The PDK used here is IHP SG13G2 with a modified .lib file: the timing, capacitance and power values were changed, while the .lef, .gds and wire RC files are unchanged. All results below are for the modified .lib, and differ from what the original PDK gives.

`config.mk`:
```
export PLATFORM = ihp-sg13g2
export DESIGN_NAME = im_loader
export DESIGN_NICKNAME = d
export VERILOG_FILES = /design/src/rtl/im_loader.sv
export SDC_FILE = /design/constraint.sdc
export NUM_CORES = 1
export LEC_CHECK = 0
export BUFFER_PORTS_ARGS = -buffer_cell sg13g2_buf_2
export CORE_MARGIN = 22
export CORE_UTILIZATION = 40
export CTS_CLUSTER_DIAMETER = 100
export DETAILED_ROUTE_END_ITERATION = 6
export GPL_TIMING_DRIVEN = 0
export LIB_FILES = /design/modified/sg13g2_stdcell_typ_1p20V_25C.lib
export SLEW_MARGIN = 20
export SYNTH_ARGS = -nofsm -noshare
export SYNTH_HDL_FRONTEND = slang
export SYNTH_SLANG_ARGS = --single-unit
```
`constraint.sdc`:
```
create_clock -name clk -period 1.09 [get_ports clk]
set_input_delay 0.109 -clock clk [delete_from_list [all_inputs] [get_ports clk]]
set_output_delay 0.109 -clock clk [all_outputs]
set_load 0.01 [all_outputs]
```
`src/rtl/im_loader.sv`:
```
// Instruction-memory loader: accepts a length-prefixed little-endian byte stream, packs it into
// 32-bit words and writes them from address 0 while holding the fetch stage. Build option: IM_LOADER_CHECKSUM_EN.
module im_loader #(
  parameter int unsigned ADDR_W = 6
) (
  input  logic              clk,
  input  logic              rst,
  input  logic              start,
  input  logic              byte_valid,
  input  logic [7:0]        byte_data,
  output logic              byte_ready,
  output logic              im_we,
  output logic [ADDR_W-1:0] im_addr,
  output logic [31:0]       im_wdata,
  output logic              cpu_hold,
  output logic              busy,
  output logic              done,
  output logic              err,
  output logic [ADDR_W:0]   words_loaded
);

`ifdef IM_LOADER_CHECKSUM_EN
  typedef enum logic [2:0] {IDLE, LEN_LO, LEN_HI, DATA, WRITE, CKSUM, DONE} state_t;
  localparam state_t END_ST = CKSUM;
`else
  typedef enum logic [2:0] {IDLE, LEN_LO, LEN_HI, DATA, WRITE, DONE} state_t;
  localparam state_t END_ST = DONE;
`endif

  localparam logic [16:0] CAP = 17'(1) << ADDR_W;

  state_t              state_q, state_d;
  logic [15:0]         len_q, len_d;
  logic [23:0]         word_q, word_d;
  logic [1:0]          idx_q, idx_d;
  logic [ADDR_W:0]     wl_q, wl_d, wl_inc;
  logic                err_q, err_d;
  logic                im_we_q, im_we_d;
  logic [ADDR_W-1:0]   im_addr_q, im_addr_d;
  logic [31:0]         im_wdata_q, im_wdata_d;
  logic                byte_ready_q, byte_ready_d;
  logic                busy_q, busy_d;
  logic                done_q, done_d;
  logic                xfer;
  logic [16:0]         n_full;
`ifdef IM_LOADER_CHECKSUM_EN
  logic [7:0]          cksum_q, cksum_d;
`endif

  always_comb begin
    state_d    = state_q;
    len_d      = len_q;
    word_d     = word_q;
    idx_d      = idx_q;
    wl_d       = wl_q;
    err_d      = err_q;
    im_we_d    = 1'b0;
    im_addr_d  = im_addr_q;
    im_wdata_d = im_wdata_q;
`ifdef IM_LOADER_CHECKSUM_EN
    cksum_d    = cksum_q;
`endif
    // byte_ready_q mirrors the current state, so this is not a comb path to byte_ready
    xfer   = byte_valid && byte_ready_q;
    n_full = {1'b0, byte_data, len_q[7:0]};
    wl_inc = wl_q + (ADDR_W+1)'(1);

    case (state_q)
      IDLE, DONE: begin
        if (start) begin
          state_d = LEN_LO;
          err_d   = 1'b0;
          wl_d    = '0;
          idx_d   = '0;
`ifdef IM_LOADER_CHECKSUM_EN
          cksum_d = '0;
`endif
        end
      end
      LEN_LO: begin
        if (xfer) begin
          len_d[7:0] = byte_data;
          state_d    = LEN_HI;
        end
      end
      LEN_HI: begin
        if (xfer) begin
          len_d[15:8] = byte_data;
          if (n_full > CAP) begin
            err_d   = 1'b1;
            state_d = DONE;
          end else if (n_full == '0) begin
            state_d = END_ST;
          end else begin
            state_d = DATA;
          end
        end
      end
      DATA: begin
        if (xfer) begin
`ifdef IM_LOADER_CHECKSUM_EN
          cksum_d = cksum_q ^ byte_data;
`endif
          idx_d = idx_q + 2'd1;
          if (idx_q == 2'd3) begin
            // Lanes 0..2 live in word_q; the 4th byte goes straight into the write word
            state_d    = WRITE;
            im_we_d    = 1'b1;
            im_addr_d  = wl_q[ADDR_W-1:0];
            im_wdata_d = {byte_data, word_q};
          end else begin
            word_d[8*idx_q +: 8] = byte_data;
          end
        end
      end
      WRITE: begin
        wl_d = wl_inc;
        if (17'(wl_inc) == {1'b0, len_q}) state_d = END_ST;
        else                              state_d = DATA;
      end
`ifdef IM_LOADER_CHECKSUM_EN
      CKSUM: begin
        if (xfer) begin
          err_d   = (byte_data != cksum_q);
          state_d = DONE;
        end
      end
`endif
      default: state_d = IDLE;
    endcase

    byte_ready_d = (state_d == LEN_LO) || (state_d == LEN_HI) || (state_d == DATA)
`ifdef IM_LOADER_CHECKSUM_EN
                   || (state_d == CKSUM)
`endif
                   ;
    busy_d = (state_d != IDLE) && (state_d != DONE);
    done_d = (state_d == DONE);
  end

  always_ff @(posedge clk) begin
    if (rst) begin
      state_q      <= IDLE;
      len_q        <= '0;
      word_q       <= '0;
      idx_q        <= '0;
      wl_q         <= '0;
      err_q        <= 1'b0;
      im_we_q      <= 1'b0;
      im_addr_q    <= '0;
      im_wdata_q   <= '0;
      byte_ready_q <= 1'b0;
      busy_q       <= 1'b0;
      done_q       <= 1'b0;
`ifdef IM_LOADER_CHECKSUM_EN
      cksum_q      <= '0;
`endif
    end else begin
      state_q      <= state_d;
      len_q        <= len_d;
      word_q       <= word_d;
      idx_q        <= idx_d;
      wl_q         <= wl_d;
      err_q        <= err_d;
      im_we_q      <= im_we_d;
      im_addr_q    <= im_addr_d;
      im_wdata_q   <= im_wdata_d;
      byte_ready_q <= byte_ready_d;
      busy_q       <= busy_d;
      done_q       <= done_d;
`ifdef IM_LOADER_CHECKSUM_EN
      cksum_q      <= cksum_d;
`endif
    end
  end

  assign byte_ready   = byte_ready_q;
  assign im_we        = im_we_q;
  assign im_addr      = im_addr_q;
  assign im_wdata     = im_wdata_q;
  assign cpu_hold     = busy_q;
  assign busy         = busy_q;
  assign done         = done_q;
  assign err          = err_q;
  assign words_loaded = wl_q;

endmodule

```
`ihp-sg13g2_excerpts/config.mk`:
```
# Some lines of ihp-sg13g2/config.mk
# A value set with ?= is a default, which the design's own settings replace.
export DONT_USE_CELLS += \
sg13g2_lgcp_1 \
sg13g2_sighold \
sg13g2_slgcp_1 \
sg13g2_dfrbp_2
export IO_PLACER_V ?= Metal2
export IO_PLACER_H ?= Metal3
export MIN_ROUTING_LAYER    ?= Metal2
export MAX_ROUTING_LAYER    ?= Metal5
```
`ihp-sg13g2_excerpts/tech.lef`:
```
# Some lines of ihp-sg13g2/lef/sg13g2_tech.lef
LAYER Metal2
  TYPE ROUTING ;
  DIRECTION VERTICAL ;
  PITCH 0.48 ;
  WIDTH 0.20 ;
END Metal2
LAYER Metal3
  TYPE ROUTING ;
  DIRECTION HORIZONTAL ;
  PITCH 0.42 ;
  WIDTH 0.20 ;
END Metal3
LAYER Metal4
  TYPE ROUTING ;
  DIRECTION VERTICAL ;
  PITCH 0.48 ;
  WIDTH 0.20 ;
END Metal4
LAYER Metal5
  TYPE ROUTING ;
  DIRECTION HORIZONTAL ;
  PITCH 0.42 ;
  WIDTH 0.20 ;
END Metal5
# Some lines of ihp-sg13g2/lef/sg13g2_stdcell.lef
SITE CoreSite
  CLASS CORE ;
  SIZE 0.48 BY 3.78 ;
END CoreSite
```
`ihp-sg13g2_excerpts/setRC.tcl`:
```
# Some lines of ihp-sg13g2/setRC.tcl
# Resistance in kohm and capacitance in pF, per um of wire. Final timing uses extracted values instead.
set_layer_rc -layer Metal2 -resistance 2.53519E-03 -capacitance 1.69121E-04
set_layer_rc -layer Metal3 -resistance 1.54329E-03 -capacitance 1.82832E-04
set_layer_rc -layer Metal4 -resistance 6.31424E-04 -capacitance 1.66454E-04
set_layer_rc -layer Metal5 -resistance 6.84051E-04 -capacitance 8.57431E-05
set_wire_rc -signal -resistance 2.07259E-03 -capacitance 1.73072E-04
set_wire_rc -clock -resistance 2.48603E-03 -capacitance 1.44812E-04
```
`ihp-sg13g2_excerpts/modified/cells.lib`:
```
/* Modified .lib (not the original IHP SG13G2 values) */
/* Excerpt of the modified library that the flow read. It holds, for a selection of cell families,
   the type with the most total area after synthesis of the first run. It also covers part of the
   worst setup path after synthesis of the first run. Delay tables are given for some arcs of that
   path, cut to the rows and columns near its slews and loads. Further tables are examples, with
   their first few index points only. Everything else is left out. */
/* /design/modified/sg13g2_stdcell_typ_1p20V_25C.lib (modified) */
library (sg13g2_stdcell_typ_1p20V_25C) {
  delay_model : table_lookup;
  capacitive_load_unit (1,pf);
  leakage_power_unit : "1pW";
  time_unit : "1ns";
  voltage_unit : "1V";
  input_threshold_pct_fall : 50;
  input_threshold_pct_rise : 50;
  nom_voltage : 1.2;
  output_threshold_pct_fall : 50;
  output_threshold_pct_rise : 50;
  slew_lower_threshold_pct_fall : 20;
  slew_lower_threshold_pct_rise : 20;
  slew_upper_threshold_pct_fall : 80;
  slew_upper_threshold_pct_rise : 80;
  power_lut_template (POWER_7x7ds1) {
    variable_1 : input_transition_time;
    variable_2 : total_output_net_capacitance;
  }
  lu_table_template (TIMING_DELAY_7x7ds1) {
    variable_1 : input_net_transition;
    variable_2 : total_output_net_capacitance;
  }
  power_lut_template (passive_POWER_7x1ds1) {
    variable_1 : input_transition_time;
  }
  cell (sg13g2_a21oi_1) {
    area : 9.072;
    cell_leakage_power : 89.2921;
    pin (Y) {
      direction : "output";
      function : "!((A1*A2)+B1)";
      timing () {
        related_pin : "A2";
        timing_sense : negative_unate;
        timing_type : combinational;
        cell_fall (TIMING_DELAY_7x7ds1) {
          index_1 ("0.0186, 0.0966");
          index_2 ("0.001, 0.0234, 0.039");
          values ( \
            "0.0362929, 0.114742, 0.16787", \
            "0.0601959, 0.145734, 0.199303" \
          );
        }
      }
      internal_power () {
        related_pin : "B1";
        rise_power (POWER_7x7ds1) {
          index_1 ("0.0186, 0.0966");
          index_2 ("0.001, 0.0234");
          values ( \
            "0.00273393, 0.0032794", \
            "0.00266146, 0.00297601" \
          );
        }
      }
    }
    pin (A1) {
      direction : "input";
      capacitance : 0.00352629;
    }
    pin (A2) {
      direction : "input";
      capacitance : 0.0035679;
    }
    pin (B1) {
      direction : "input";
      capacitance : 0.0033676;
    }
  }
  cell (sg13g2_and2_1) {
    area : 9.072;
    cell_leakage_power : 61.9245;
    pin (X) {
      direction : "output";
      function : "(A*B)";
      timing () {
        related_pin : "A";
        timing_sense : positive_unate;
        timing_type : combinational;
        cell_rise (TIMING_DELAY_7x7ds1) {
          index_1 ("0.0186, 0.0966");
          index_2 ("0.001, 0.0234");
          values ( \
            "0.0384525, 0.0783476", \
            "0.0571226, 0.0975821" \
          );
        }
      }
    }
    pin (A) {
      direction : "input";
      capacitance : 0.00246628;
    }
    pin (B) {
      direction : "input";
      capacitance : 0.00246004;
    }
  }
  cell (sg13g2_buf_2) {
    area : 9.072;
    cell_leakage_power : 107.112;
    pin (X) {
      direction : "output";
      function : "A";
      timing () {
        related_pin : "A";
        timing_sense : positive_unate;
        timing_type : combinational;
        cell_rise (TIMING_DELAY_7x7ds1) {
          index_1 ("0.0186, 0.0966");
          index_2 ("0.001, 0.0468");
          values ( \
            "0.0577503, 0.129988", \
            "0.0963137, 0.169665" \
          );
        }
      }
    }
    pin (A) {
      direction : "input";
      capacitance : 0.00259307;
    }
  }
  cell (sg13g2_dfrbpq_1) {
    area : 48.9888;
    cell_leakage_power : 321.625;
    pin (Q) {
      direction : "output";
      function : "IQ";
      timing () {
        related_pin : "CLK";
        timing_sense : non_unate;
        timing_type : rising_edge;
        cell_rise (TIMING_DELAY_7x7ds1) {
          index_1 ("0.0186, 0.0966");
          index_2 ("0.001, 0.0234");
          values ( \
            "0.109418, 0.155089", \
            "0.135718, 0.181791" \
          );
        }
      }
    }
    pin (CLK) {
      direction : "input";
      capacitance : 0.00335131;
      internal_power () {
        rise_power (passive_POWER_7x1ds1) {
          index_1 ("0.0186, 0.0966");
          values ( \
            "0.0218727, 0.0211078" \
          );
        }
      }
    }
    pin (D) {
      direction : "input";
      capacitance : 0.00171774;
    }
    pin (RESET_B) {
      direction : "input";
      capacitance : 0.00615486;
    }
    ff (IQ,IQN) {
      clear : "RESET_B'";
      clocked_on : "CLK";
      next_state : "D";
    }
  }
  cell (sg13g2_inv_1) {
    area : 5.4432;
    cell_leakage_power : 37.8019;
    pin (Y) {
      direction : "output";
      function : "!(A)";
      timing () {
        related_pin : "A";
        timing_sense : negative_unate;
        timing_type : combinational;
        cell_rise (TIMING_DELAY_7x7ds1) {
          index_1 ("0.0186, 0.0966");
          index_2 ("0.001, 0.0234, 0.039");
          values ( \
            "0.0156292, 0.0645216, 0.0973841", \
            "0.0302734, 0.096808, 0.13098" \
          );
        }
      }
    }
    pin (A) {
      direction : "input";
      capacitance : 0.00232263;
    }
  }
  cell (sg13g2_mux2_1) {
    area : 18.144;
    cell_leakage_power : 130.56;
    pin (X) {
      direction : "output";
      function : "(!S*A0)+(S*A1)";
      timing () {
        related_pin : "A0";
        timing_sense : positive_unate;
        timing_type : combinational;
        cell_rise (TIMING_DELAY_7x7ds1) {
          index_1 ("0.0186, 0.0966");
          index_2 ("0.001, 0.0234, 0.039");
          values ( \
            "0.0451022, 0.0854183, 0.11076", \
            "0.0653764, 0.105882, 0.131279" \
          );
        }
      }
    }
    pin (A0) {
      direction : "input";
      capacitance : 0.00247469;
    }
    pin (A1) {
      direction : "input";
      capacitance : 0.0025673;
    }
    pin (S) {
      direction : "input";
      capacitance : 0.00449478;
    }
  }
  cell (sg13g2_nand2_1) {
    area : 7.2576;
    cell_leakage_power : 52.8096;
    pin (Y) {
      direction : "output";
      function : "!(A*B)";
      internal_power () {
        related_pin : "B";
        rise_power (POWER_7x7ds1) {
          index_1 ("0.0186, 0.0966");
          index_2 ("0.001, 0.0234");
          values ( \
            "0.00387466, 0.00416772", \
            "0.00357164, 0.00389733" \
          );
        }
      }
    }
    pin (A) {
      direction : "input";
      capacitance : 0.00236646;
    }
    pin (B) {
      direction : "input";
      capacitance : 0.00244206;
    }
  }
  cell (sg13g2_nand3_1) {
    area : 9.072;
    pin (Y) {
      direction : "output";
      function : "!(A*B*C)";
      timing () {
        related_pin : "A";
        timing_sense : negative_unate;
        timing_type : combinational;
        cell_fall (TIMING_DELAY_7x7ds1) {
          index_1 ("0.0186, 0.0966");
          index_2 ("0.001, 0.0234");
          values ( \
            "0.0364616, 0.149602", \
            "0.0576191, 0.180177" \
          );
        }
      }
    }
    pin (A) {
      direction : "input";
      capacitance : 0.00236141;
    }
    pin (B) {
      direction : "input";
      capacitance : 0.00246778;
    }
    pin (C) {
      direction : "input";
      capacitance : 0.00244292;
    }
  }
  cell (sg13g2_nor2_1) {
    area : 7.2576;
    cell_leakage_power : 45.6079;
    pin (Y) {
      direction : "output";
      function : "!(A+B)";
    }
    pin (A) {
      direction : "input";
      capacitance : 0.003588;
    }
    pin (B) {
      direction : "input";
      capacitance : 0.00344449;
    }
  }
  cell (sg13g2_nor4_1) {
    area : 10.8864;
    pin (Y) {
      direction : "output";
      function : "!(A+B+C+D)";
      timing () {
        related_pin : "D";
        timing_sense : negative_unate;
        timing_type : combinational;
        cell_rise (TIMING_DELAY_7x7ds1) {
          index_1 ("0.0186, 0.0966, 0.174");
          index_2 ("0.001, 0.0234");
          values ( \
            "0.0513233, 0.245292", \
            "0.0689331, 0.263635", \
            "0.0826106, 0.283149" \
          );
        }
      }
    }
    pin (A) {
      direction : "input";
      capacitance : 0.00352436;
    }
    pin (B) {
      direction : "input";
      capacitance : 0.00354354;
    }
    pin (C) {
      direction : "input";
      capacitance : 0.00350735;
    }
    pin (D) {
      direction : "input";
      capacitance : 0.00334246;
    }
  }
  cell (sg13g2_o21ai_1) {
    area : 9.072;
    cell_leakage_power : 46.8568;
    pin (Y) {
      direction : "output";
      function : "!((A1+A2)*B1)";
      timing () {
        related_pin : "A1";
        timing_sense : negative_unate;
        timing_type : combinational;
        cell_rise (TIMING_DELAY_7x7ds1) {
          index_1 ("0.0186, 0.0966");
          index_2 ("0.001, 0.0234");
          values ( \
            "0.0534732, 0.178902", \
            "0.0762786, 0.204826" \
          );
        }
      }
    }
    pin (A1) {
      direction : "input";
      capacitance : 0.003911;
    }
    pin (A2) {
      direction : "input";
      capacitance : 0.0038751;
    }
    pin (B1) {
      direction : "input";
      capacitance : 0.00372317;
    }
  }
  cell (sg13g2_or2_1) {
    area : 9.072;
    cell_leakage_power : 59.7454;
    pin (X) {
      direction : "output";
      function : "(A+B)";
      timing () {
        related_pin : "A";
        timing_sense : positive_unate;
        timing_type : combinational;
        cell_rise (TIMING_DELAY_7x7ds1) {
          index_1 ("0.0186, 0.0966, 0.174");
          index_2 ("0.001, 0.0234, 0.039");
          values ( \
            "0.0445297, 0.0966494, 0.130961", \
            "0.073889, 0.126422, 0.160776", \
            "0.0928226, 0.146043, 0.180364" \
          );
        }
      }
    }
    pin (A) {
      direction : "input";
      capacitance : 0.00241938;
    }
    pin (B) {
      direction : "input";
      capacitance : 0.00225118;
    }
  }
  cell (sg13g2_tiehi) {
    area : 7.2576;
    cell_leakage_power : 24.3878;
    pin (L_HI) {
      direction : "output";
      function : "1";
    }
  }
  cell (sg13g2_xnor2_1) {
    area : 14.5152;
    cell_leakage_power : 116.86;
    pin (Y) {
      direction : "output";
      function : "!(A^B)";
      timing () {
        related_pin : "A";
        timing_sense : non_unate;
        timing_type : combinational;
        cell_rise (TIMING_DELAY_7x7ds1) {
          index_1 ("0.0966, 0.174");
          index_2 ("0.001, 0.0234, 0.039");
          values ( \
            "0.0467045, 0.124592, 0.176061", \
            "0.0564569, 0.140429, 0.192343" \
          );
        }
      }
    }
    pin (A) {
      direction : "input";
      capacitance : 0.00567801;
    }
    pin (B) {
      direction : "input";
      capacitance : 0.00513919;
    }
  }
}
```
Results with the modified .lib:
## Use of the excerpt's cells after synthesis of the first run

Instances and area:

| cell type | count | total area (um^2) |
|---|---|---|
| dfrbpq_1 | 95 | 4653.9 |
| nand2_1 | 130 | 943.5 |
| a21oi_1 | 90 | 816.5 |
| buf_2 | 21 | 190.5 |
| o21ai_1 | 19 | 172.4 |
| mux2_1 | 9 | 163.3 |
| xnor2_1 | 9 | 130.6 |
| nor2_1 | 16 | 116.1 |
| and2_1 | 12 | 108.9 |
| nand3_1 | 12 | 108.9 |
| nor4_1 | 6 | 65.3 |
| inv_1 | 6 | 32.7 |
| or2_1 | 2 | 18.1 |
| tiehi | 1 | 7.3 |
| other types (17) | 80 | 910.7 |
| all cells | 508 | 8438.7 |

## Cell delays on the worst setup path before layout of the first run

Ideal clock, no wire load.

- Path kind: register to register
- Launch clock arrival: 0.0000 ns

Arc by arc:

| cell type | pins | edge in and out | input slew (ns) | load capacitance (pF) | arc delay (ns) |
|---|---|---|---|---|---|
| dfrbpq_1 | CLK to Q | rise to rise | 0.0000 | 0.0126 | 0.1268 |
| buf_2 | A to X | rise to rise | 0.0433 | 0.0300 | 0.1158 |
| nand3_1 | A to Y | rise to fall | 0.0740 | 0.0125 | 0.1131 |
| xnor2_1 | A to Y | fall to rise | 0.1086 | 0.0026 | 0.0537 |
| nand4_1 | D to Y | rise to fall | 0.0341 | 0.0065 | 0.1093 |
| nor4_1 | D to Y | fall to rise | 0.0934 | 0.0036 | 0.0910 |
| a21oi_1 | A2 to Y | rise to fall | 0.0938 | 0.0072 | 0.0828 |
| o21ai_1 | A1 to Y | fall to rise | 0.0565 | 0.0025 | 0.0733 |
| nand2_1 | B to Y | rise to fall | 0.0520 | 0.0017 | 0.0405 |

- Arrival: 0.8063 ns
- Data required time: 1.0070 ns
- Path slack: 0.2007 ns

Results with the modified .lib:
==> results of run 1 <==
## critical path, cell delays in order (launching register included)
cell      delay [ps]
dfrbpq_1         130
buf_8             80
xnor2_1           50
nand3b_1         100
buf_8            110
nand2_1           30
nand3_1           70
buf_4            100
buf_8             90
nor2_2           100
nand2_1           60
a21oi_1           60
## cells in the mapped netlist, drive strengths merged
master | instances | area (um^2)
buf | 51 | 567.9
or2 | 2 | 18.14
nand3 | 12 | 108.9
nor3 | 5 | 59.88
tiehi | 1 | 7.258
o21ai | 19 | 172.4
mux2 | 9 | 163.3
and3 | 1 | 12.70
nand2 | 130 | 943.5
nor2 | 17 | 127.0
inv | 6 | 32.66
a21o | 1 | 12.70
a21oi | 90 | 816.5
nand2b | 20 | 181.4
a22oi | 3 | 32.55
nand3b | 5 | 63.50
xnor2 | 9 | 130.6
a221oi | 1 | 14.52
nor2b | 8 | 76.20
nand4 | 1 | 10.89
xor2 | 2 | 29.03
dfrbpq | 95 | 4654
nor4 | 6 | 65.32
and2 | 12 | 108.9
and4 | 2 | 29.03
## cells by family (layout without fill, tap and decap cells)
group / count (synthesis) / count (layout) / synth area share [%]
muxes: 9 / 9 / 1.935
xor gates and xnor gates: 11 / 11 / 1.892
and+or+nand+nor: 221 / 221 / 21.39
other: 1 / 95 / 0.08600
DFF: 95 / 95 / 55.15
AOI/OAI and AO/OA: 114 / 114 / 12.43
buffers and inverters: 57 / 165 / 7.117
## per-stage QoR
stage / cell area, um^2 / TNS (ps) / util (%) / total power, mW
CTS: 10680 / 0 / 51.28 / 15.72
global route: 10840 / -15.40 / 52.06 / 15.97
detailed placement: 9800 / -9792 / 47.06 / 10.15
floorplan: 9121 / 0 / - / 9.992
finish: 10840 / 0 / 52.06 / 15.71
global placement: 9611 / 0 / 46.16 / 10.12
## layer usage
metal   routed length (um)  global-route usage, %  share of wire (%)  vias up
Metal5                   2                      0              0.011        -
Metal1                   -                      -                  -     2052
Metal4                 604                      0                3.4        2
Metal2                9407                  17.02                 53     1760
Metal3                7691                  10.69                 43       99
## sequential cells by signal, indices dropped and copies added (netlist names)
signal        count
im_we             1
im_addr           6
len_q            16
state_q           3
word_q           24
byte_ready        1
busy              1
err               1
idx_q             2
im_wdata         32
done              1
words_loaded      7
## power by group
part | switching (mW) | internal [mW] | total [mW]
Clock | 1.11 | 4.46 | 5.57
Combinational | 0.282 | 0.353 | 0.635
Sequential | 0.0236 | 9.48 | 9.50
## placed cells by master (no fill, tap or decap), types with 2 or more instances in the layout
cell and n:
nand2_1 129, tiehi 95, dfrbpq_1 93, a21oi_1 88
buf_2 76, buf_1 39, nand2b_1 20, o21ai_1 19
nor2_1 16, buf_16 16, buf_8 12, and2_1 12
nand3_1 12, buf_4 10, mux2_1 9, xnor2_1 9
inv_1 6, nor2b_1 6, dlygate4sd3_1 6, nand3b_1 5
nor3_2 3, nor4_1 3, nor4_2 3, a22oi_1 3
nor2b_2 2, and4_1 2, xor2_1 2, or2_1 2
a21oi_2 2, nor3_1 2, dfrbpq_2 2
## area by class of cell
type                            count  area share [%]
Sequential cell                    95           42.97
Tie cell                           95           6.361
Buffer                             46           4.838
Timing Repair Buffer               95           8.637
Inverter                            6          0.3013
Clock buffer                       18           7.047
Multi-Input combinational cell    355           29.85
## path summary, 6_finish.rpt
check	startpoint	end	cells past startpoint
worst max-delay path	state_q[0]$_SDFF_PP0_	word_q[15]$_SDFFE_PP0P_	11
worst min-delay path	byte_data[7]	word_q[15]$_SDFFE_PP0P_	3
worst max register to register	state_q[0]$_SDFF_PP0_	word_q[15]$_SDFFE_PP0P_	11
worst min register to register	word_q[7]$_SDFFE_PP0P_	im_wdata[7]$_SDFFE_PP0P_	2
## repair_timing
action / CTS / global route
hold endpoints to repair: 8 / 5
setup buffers: 5 / 4
resized for setup: 15 / 19
endpoints found under the setup margin: 56 / 33
cloned: 0 / 0
hold buffers: 2 / 4
pin swaps: 5 / 6
==> flow_summary.ini, run 1 <==
[timing]
clock.fmax_mhz = 941.5
setup_viol = 0
timing.slew.headroom_pct = 89.38
min_period_ps = 1062
setup_slack_ps = 27.82
clock-skew-final_ps = 13.74
whs_ps = 29.76
final_max_slew_viol_count = 0
drv_fanout = 1
finalCritPeriodShare_pct = 97.45
hold_viol = 0
rsz0062_at_grt = true
worst_slew_pin_slew_ps = 266.2

[clock_network]
root_buffer = buf_8
cts_buffer_depth = 2
tritoncts = done
cts_inserted_buffers = 17
numClockSinks = 95
htreeDepth = 4
path_clk_slew_ps = 30
clock_latency_ps = 310

[logic_synthesis]
synthDistinctLibCells = 31
syn_area_um2 = 8439
yosysWarnings = 1
ys_ff_latch = 95
seq_area_frac_synth_pct = 55.15
postSynthCellCount = 508
avgSynthCellArea_um2 = 16.61

[grt]
overflow = 0
grt_pass1_vias = 4025
antenna_found_initial = 0
grt.total_usage_pct = 6.748
grt_pass1_wl_mm = 27.22
grt_max_degree = 17

[die]
initial_core_util_pct = 40.53
die_w_um = 189.2
die_area_um2 = 35810
die_h_um = 189.2
rows = 38
core-area_um2 = 20820
io_pins = 63
nWellTaps = 0

[setup_path]
cp-start-kind = flip-flop
r2r_slack_ps = 30
required_ps = 1310
worstPathMaxFanout = 8
arrival_ps = 1290
setup.worst_path.end_class = flip-flop
worstSetupPathType = flip-flop to flip-flop

[placement]
placedCellCount = 682
dp_slack_ps = -334.9
hpwl_mm = 13.38
gp_congestion = 0.5160
io_buffers = 54

[outcome]
outcome = finished with violations
violations = fanout limit

[finish]
antennaDiodeCount = 0
final_nets = 723
seq_area_um2 = 4658
drive_gt1_share_pct = 18.03
fin_cells = 710
multiInputGateArea_um2 = 3235
fillers = 1190
area_delta_synth_final_pct = 28.45

[power]
cellPowerDensity_nw_per_um2 = 1449
ir_worst_vdd_v = 0.01583
p_leak_nw = 313.9

[drt]
wirelength_mm = 17.71
via_per_inst = 5.511
drtAntennaViolNets = 0
wl_per_cell_um = 24.94
drtIter0Drc = 185
drt_first_pass_iters = 4
drc = 0
num_vias = 3913

[run]
maxCapViolCount = 0

[min_path]
hold_path_class = primary input to flip-flop
Power figures use the tool's default switching activity.
==> run 2: changes to the inputs <==
==> constraint.sdc (replaced) <==
create_clock -name clk -period 1.1 [get_ports clk]
set_input_delay 0.11 -clock clk [delete_from_list [all_inputs] [get_ports clk]]
set_output_delay 0.11 -clock clk [all_outputs]
set_load 0.01 [all_outputs]
Results with the modified .lib:
==> flow_summary.ini, run 2 (same netlist as run 1, synthesis figures left out) <==
[outcome]
outcome = finished with violations
violations = fanout limit

[setup_path]
setup.worst_path.end_class = flip-flop
worstPathMaxFanout = 8
cp-start-kind = flip-flop
worst_r2r_startpoint = state_q[0]$_SDFF_PP0_
crit_start = state_q[0]$_SDFF_PP0_
required_ps = 1320
worstSetupPathType = flip-flop to flip-flop
arrival_ps = 1320

[clock_network]
cts_inserted_buffers = 17
path_clk_slew_ps = 30
numClockSinks = 95
cts_buffer_depth = 2
htreeDepth = 4
root_buffer = buf_8
tritoncts = done
clock_latency_ps = 310

[timing]
fin_tns_setup_ps = 0
finalCritPeriodShare_pct = 99.45
setup_viol = 0
drv_fanout = 1
hold_viol = 0
timing.slew.headroom_pct = 88.93
final_max_slew_viol_count = 0
min_period_ps = 1094
rsz0062_at_grt = true
clock-skew-final_ps = 6.600
whs_ps = 32.31
worst_slew_pin_slew_ps = 277.6
clock.fmax_mhz = 914.1

[die]
die_h_um = 189.2
die_w_um = 189.2
initial_core_util_pct = 40.53
die_area_um2 = 35810
core-area_um2 = 20820
io_pins = 63
rows = 38
nWellTaps = 0

[run]
maxCapViolCount = 0

[finish]
final_common_cell = nand2_1
largest_reg_flops = 32
area_delta_synth_final_pct = 28.94
fin_cells = 713
fillers = 1185
layout_common_cells = nand2_1, tiehi, dfrbpq_1, a21oi_1, buf_2
final_nets = 726
antennaDiodeCount = 0
drive_gt1_share_pct = 18.09

[drt]
drtAntennaViolNets = 0
wirelength_mm = 17.70
drtIter0Drc = 182
drt_first_pass_iters = 4
drc = 0
wl_per_cell_um = 24.82
num_vias = 3948
via_per_inst = 5.537

[placement]
placedCellCount = 682
gp_congestion = 0.5160
io_buffers = 54
hpwl_mm = 13.38

[power]
power_mw = 15.58
p_leak_nw = 313.3
cellPowerDensity_nw_per_um2 = 1431
ir_worst_vdd_v = 0.02004

[grt]
overflow = 0
grt_pass1_wl_mm = 27.21
grt_pass1_vias = 4030
grt_max_degree = 17
grt.total_usage_pct = 6.742
antenna_found_initial = 0

[min_path]
hp-start = byte_data[4]
hold_path_class = primary input to flip-flop
run 2: path summary, 6_finish.rpt:
check,to,slack [ps],cells after the start
max reg2reg,word_q[14]$_SDFFE_PP0P_,6,11
max,word_q[14]$_SDFFE_PP0P_,6,11
min,word_q[12]$_SDFFE_PP0P_,30,3
min reg2reg,im_wdata[7]$_SDFFE_PP0P_,210,2
run 2: layer usage:
layer	up-vias	routed length [um]	GRT usage [%]
Metal1	2064	-	-
Metal2	1791	9527	16.95
Metal3	89	7733	10.72
Metal4	4	403	0
Metal5	-	33	0
run 2: power by group:
group          internal (mW)  switching, mW  total, mW
Clock                   4.42           1.10       5.53
Combinational          0.354          0.283      0.637
Sequential              9.39         0.0230       9.41
Total                   14.2           1.41       15.6
run 2: metrics by stage:
stage / setup WS, ps / util, % / instance area [um^2]
2_1_floorplan: 210.7 / - / 9121
3_3_place_gp: 18.62 / 46.16 / 9611
3_5_place_dp: -324.9 / 47.06 / 9800
4_1_cts: 6.051 / 51.23 / 10670
5_1_grt: -24.95 / 52.26 / 10880
6_report: 6.066 / 52.26 / 10880
run 2: critical path: stages (launching register included):
cell      delay, ps
dfrbpq_1        130
buf_8            80
xnor2_1          50
nand3b_1        100
buf_8           110
nand2_1          30
nand3_1          70
buf_4           100
buf_4           100
nor2_2          110
nand2_1          70
a21oi_1          60
run 2: final cells by class:
| class | instances | area (um^2) | area share, % |
|---|---|---|---|
| clock buffer | 18 | 763.9 | 7.020 |
| multi-input combinational | 355 | 3242 | 29.80 |
| sequential | 95 | 4658 | 42.80 |
| buffer | 47 | 547.9 | 5.036 |
| tie | 95 | 689.5 | 6.336 |
| timing repair buffer | 97 | 947.1 | 8.704 |
| inverter | 6 | 32.66 | 0.3001 |
run 2: repair_timing:
action / in CTS / in global routing
endpoints found under the setup margin: 53 / 37
pin swaps: 5 / 6
gates resized for setup: 13 / 20
hold buffers: 2 / 5
hold endpoints to repair: 8 / 6
setup buffers: 5 / 5
==> run 3: changes to the inputs <==
--- a/config.mk
+++ b/config.mk
@@ -5,13 +5,17 @@
 export SDC_FILE = /design/constraint.sdc
 export NUM_CORES = 1
 export LEC_CHECK = 0
+export ABC_AREA = 0
 export BUFFER_PORTS_ARGS = -buffer_cell sg13g2_buf_2
+export CELL_PAD_IN_SITES_DETAIL_PLACEMENT = 1
+export CELL_PAD_IN_SITES_GLOBAL_PLACEMENT = 2
 export CORE_MARGIN = 22
-export CORE_UTILIZATION = 40
+export CORE_UTILIZATION = 39
 export CTS_CLUSTER_DIAMETER = 100
 export DETAILED_ROUTE_END_ITERATION = 6
 export GPL_TIMING_DRIVEN = 0
 export LIB_FILES = /design/modified/sg13g2_stdcell_typ_1p20V_25C.lib
+export PLACE_DENSITY_LB_ADDON = 0.1
 export SLEW_MARGIN = 20
 export SYNTH_ARGS = -nofsm -noshare
 export SYNTH_HDL_FRONTEND = slang
==> constraint.sdc (replaced) <==
create_clock -name clk -period 1.1 [get_ports clk]
set_input_delay 0.22 -clock clk [delete_from_list [all_inputs] [get_ports clk]]
set_output_delay 0.22 -clock clk [all_outputs]
set_load 0.01 [all_outputs]
Results with the modified .lib:
==> flow_summary.ini, run 3 (same netlist as run 1, synthesis figures left out) <==
[outcome]
outcome = finished with violations
violations = fanout limit

[setup_path]
slowest_delay_ps = 130
required_ps = 1320
cpMostUsedCell = buf_8
path_cells = buf_8 > xnor2_1 > nand3b_1 > buf_8 > nand2_1 > nand3_1 > buf_4 > buf_8 > nor2_2 > nand2_1 > a21oi_1
worstPathMaxFanout = 8
critical_path.slowest_cell = dfrbpq_1
setup.worst_path.end_class = flip-flop
cp-start-kind = flip-flop
worstSetupPathType = flip-flop to flip-flop
arrival_ps = 1300

[finish]
fin_cells = 707
area_delta_synth_final_pct = 27.93
antennaDiodeCount = 0
final_common_cell = nand2_1
layout_common_cells = nand2_1, tiehi, dfrbpq_1, a21oi_1, buf_2
fin_util_pct = 51.17
final_nets = 720
fin_area_um2 = 10800
drive_gt1_share_pct = 19.94
largest_reg_flops = 32

[grt]
overflow = 0
grt_pass1_vias = 4113
antenna_found_initial = 0
grtUsagemetal2_pct = 18.74
metal3_usage_pct = 10.64
grt_use_metal4_pct = 0
grt.busiest_layer = Metal2
grt_pass1_wl_mm = 28.79
grt.total_usage_pct = 7.108
grt_max_degree = 17

[drt]
num_vias = 3854
via_per_inst = 5.451
wl_per_cell_um = 26.83
drt_first_pass_iters = 4
drtIter0Drc = 167
wirelength_mm = 18.97
drtAntennaViolNets = 0
drc = 0

[placement]
dp_slack_ps = -408.0
io_buffers = 54
hpwl_mm = 14.45
gp_congestion = 0.4906
placedCellCount = 682
place_area_um2 = 9800

[timing]
rsz0062_at_grt = true
drv_fanout = 1
final_max_slew_viol_count = 0
setup_viol = 0
clock-skew-final_ps = 5.227
min_period_ps = 1081
clock.fmax_mhz = 924.9
worst_slew_pin_slew_ps = 275.3
hold_viol = 0
timing.slew.headroom_pct = 89.02
finalCritPeriodShare_pct = 98.29
setup_slack_ps = 18.80

[clock_network]
path_clk_slew_ps = 30
cts_buffer_depth = 2
root_buffer = buf_8
cts_inserted_buffers = 17
tritoncts = done
clock_latency_ps = 310
htreeDepth = 4
numClockSinks = 95

[die]
core-area_um2 = 21100
die_area_um2 = 36520
io_pins = 63
die_w_um = 191.1
rows = 38
initial_core_util_pct = 40.00
nWellTaps = 0
die_h_um = 191.1

[power]
cellPowerDensity_nw_per_um2 = 1443
power_mw = 15.57
p_leak_nw = 294.7
ir_worst_vdd_v = 0.01578

[min_path]
hold_path_class = primary input to flip-flop

[run]
maxCapViolCount = 0
run 3: changes by cell type in the layout (fill, tap and decap cells not counted), sizes merged:
cell / previous run / this run
buf: 155 / 156
dlygate4sd3: 7 / 0
run 3: layer usage:
metal / share of wire, % / vias to the layer above / wire length, um
Metal3: 41 / 37 / 7834
Metal1: - / 2055 / -
Metal2: 58 / 1762 / 10940
Metal4: 1.0 / 0 / 195
Metal5: 0 / - / 0
run 3: cell type report:
cell class | instances | area, um^2
multi-input combinational | 355 | 3264
tie | 95 | 689.5
inverter | 6 | 32.66
fill | 1439 | 10300
clock buffer | 18 | 763.9
sequential | 95 | 4656
buffer | 47 | 547.9
timing repair buffer | 91 | 841.9
run 3: report_power, final:
part	internal, mW	switching, mW
combinational	0.340	0.291
clock	4.42	1.11
sequential	9.39	0.0227
total	14.2	1.42
run 3: path summary, 6_finish.rpt:
check	from	end	slack (ps)	depth (start not counted)
max	state_q[2]$_SDFF_PP0_	word_q[11]$_SDFFE_PP0P_	20	11
min	rst	state_q[0]$_SDFF_PP0_	70	2
max reg2reg	state_q[2]$_SDFF_PP0_	word_q[11]$_SDFFE_PP0P_	20	11
min reg2reg	word_q[1]$_SDFFE_PP0P_	im_wdata[1]$_SDFFE_PP0P_	210	2
run 3: through the flow:
| step | hold slack (ps) | setup TNS, ps |
|---|---|---|
| final | 68.26 | 0 |
| after global routing | 66.69 | -166.8 |
| after CTS | 61.98 | 0 |
| after detailed placement | 206.2 | -15860 |
| after global placement | 205.5 | -454.8 |
| after floorplan | 196.8 | 0 |
run 3: timing repair:
item	4_1_cts	5_1_grt
hold buffers	0	0
setup buffers	5	6
endpoints found under the setup margin	54	59
resized for setup	16	26
pin swaps	7	9
run 3: worst max-delay path: cells and delay by family (launching register included):
family / cells / cell delay, ps
AO/OA/AOI/OAI: 1 / 60
XOR/XNOR: 1 / 50
buffers and inverters: 4 / 360
flip-flops: 1 / 130
AND/OR/NAND/NOR: 5 / 400
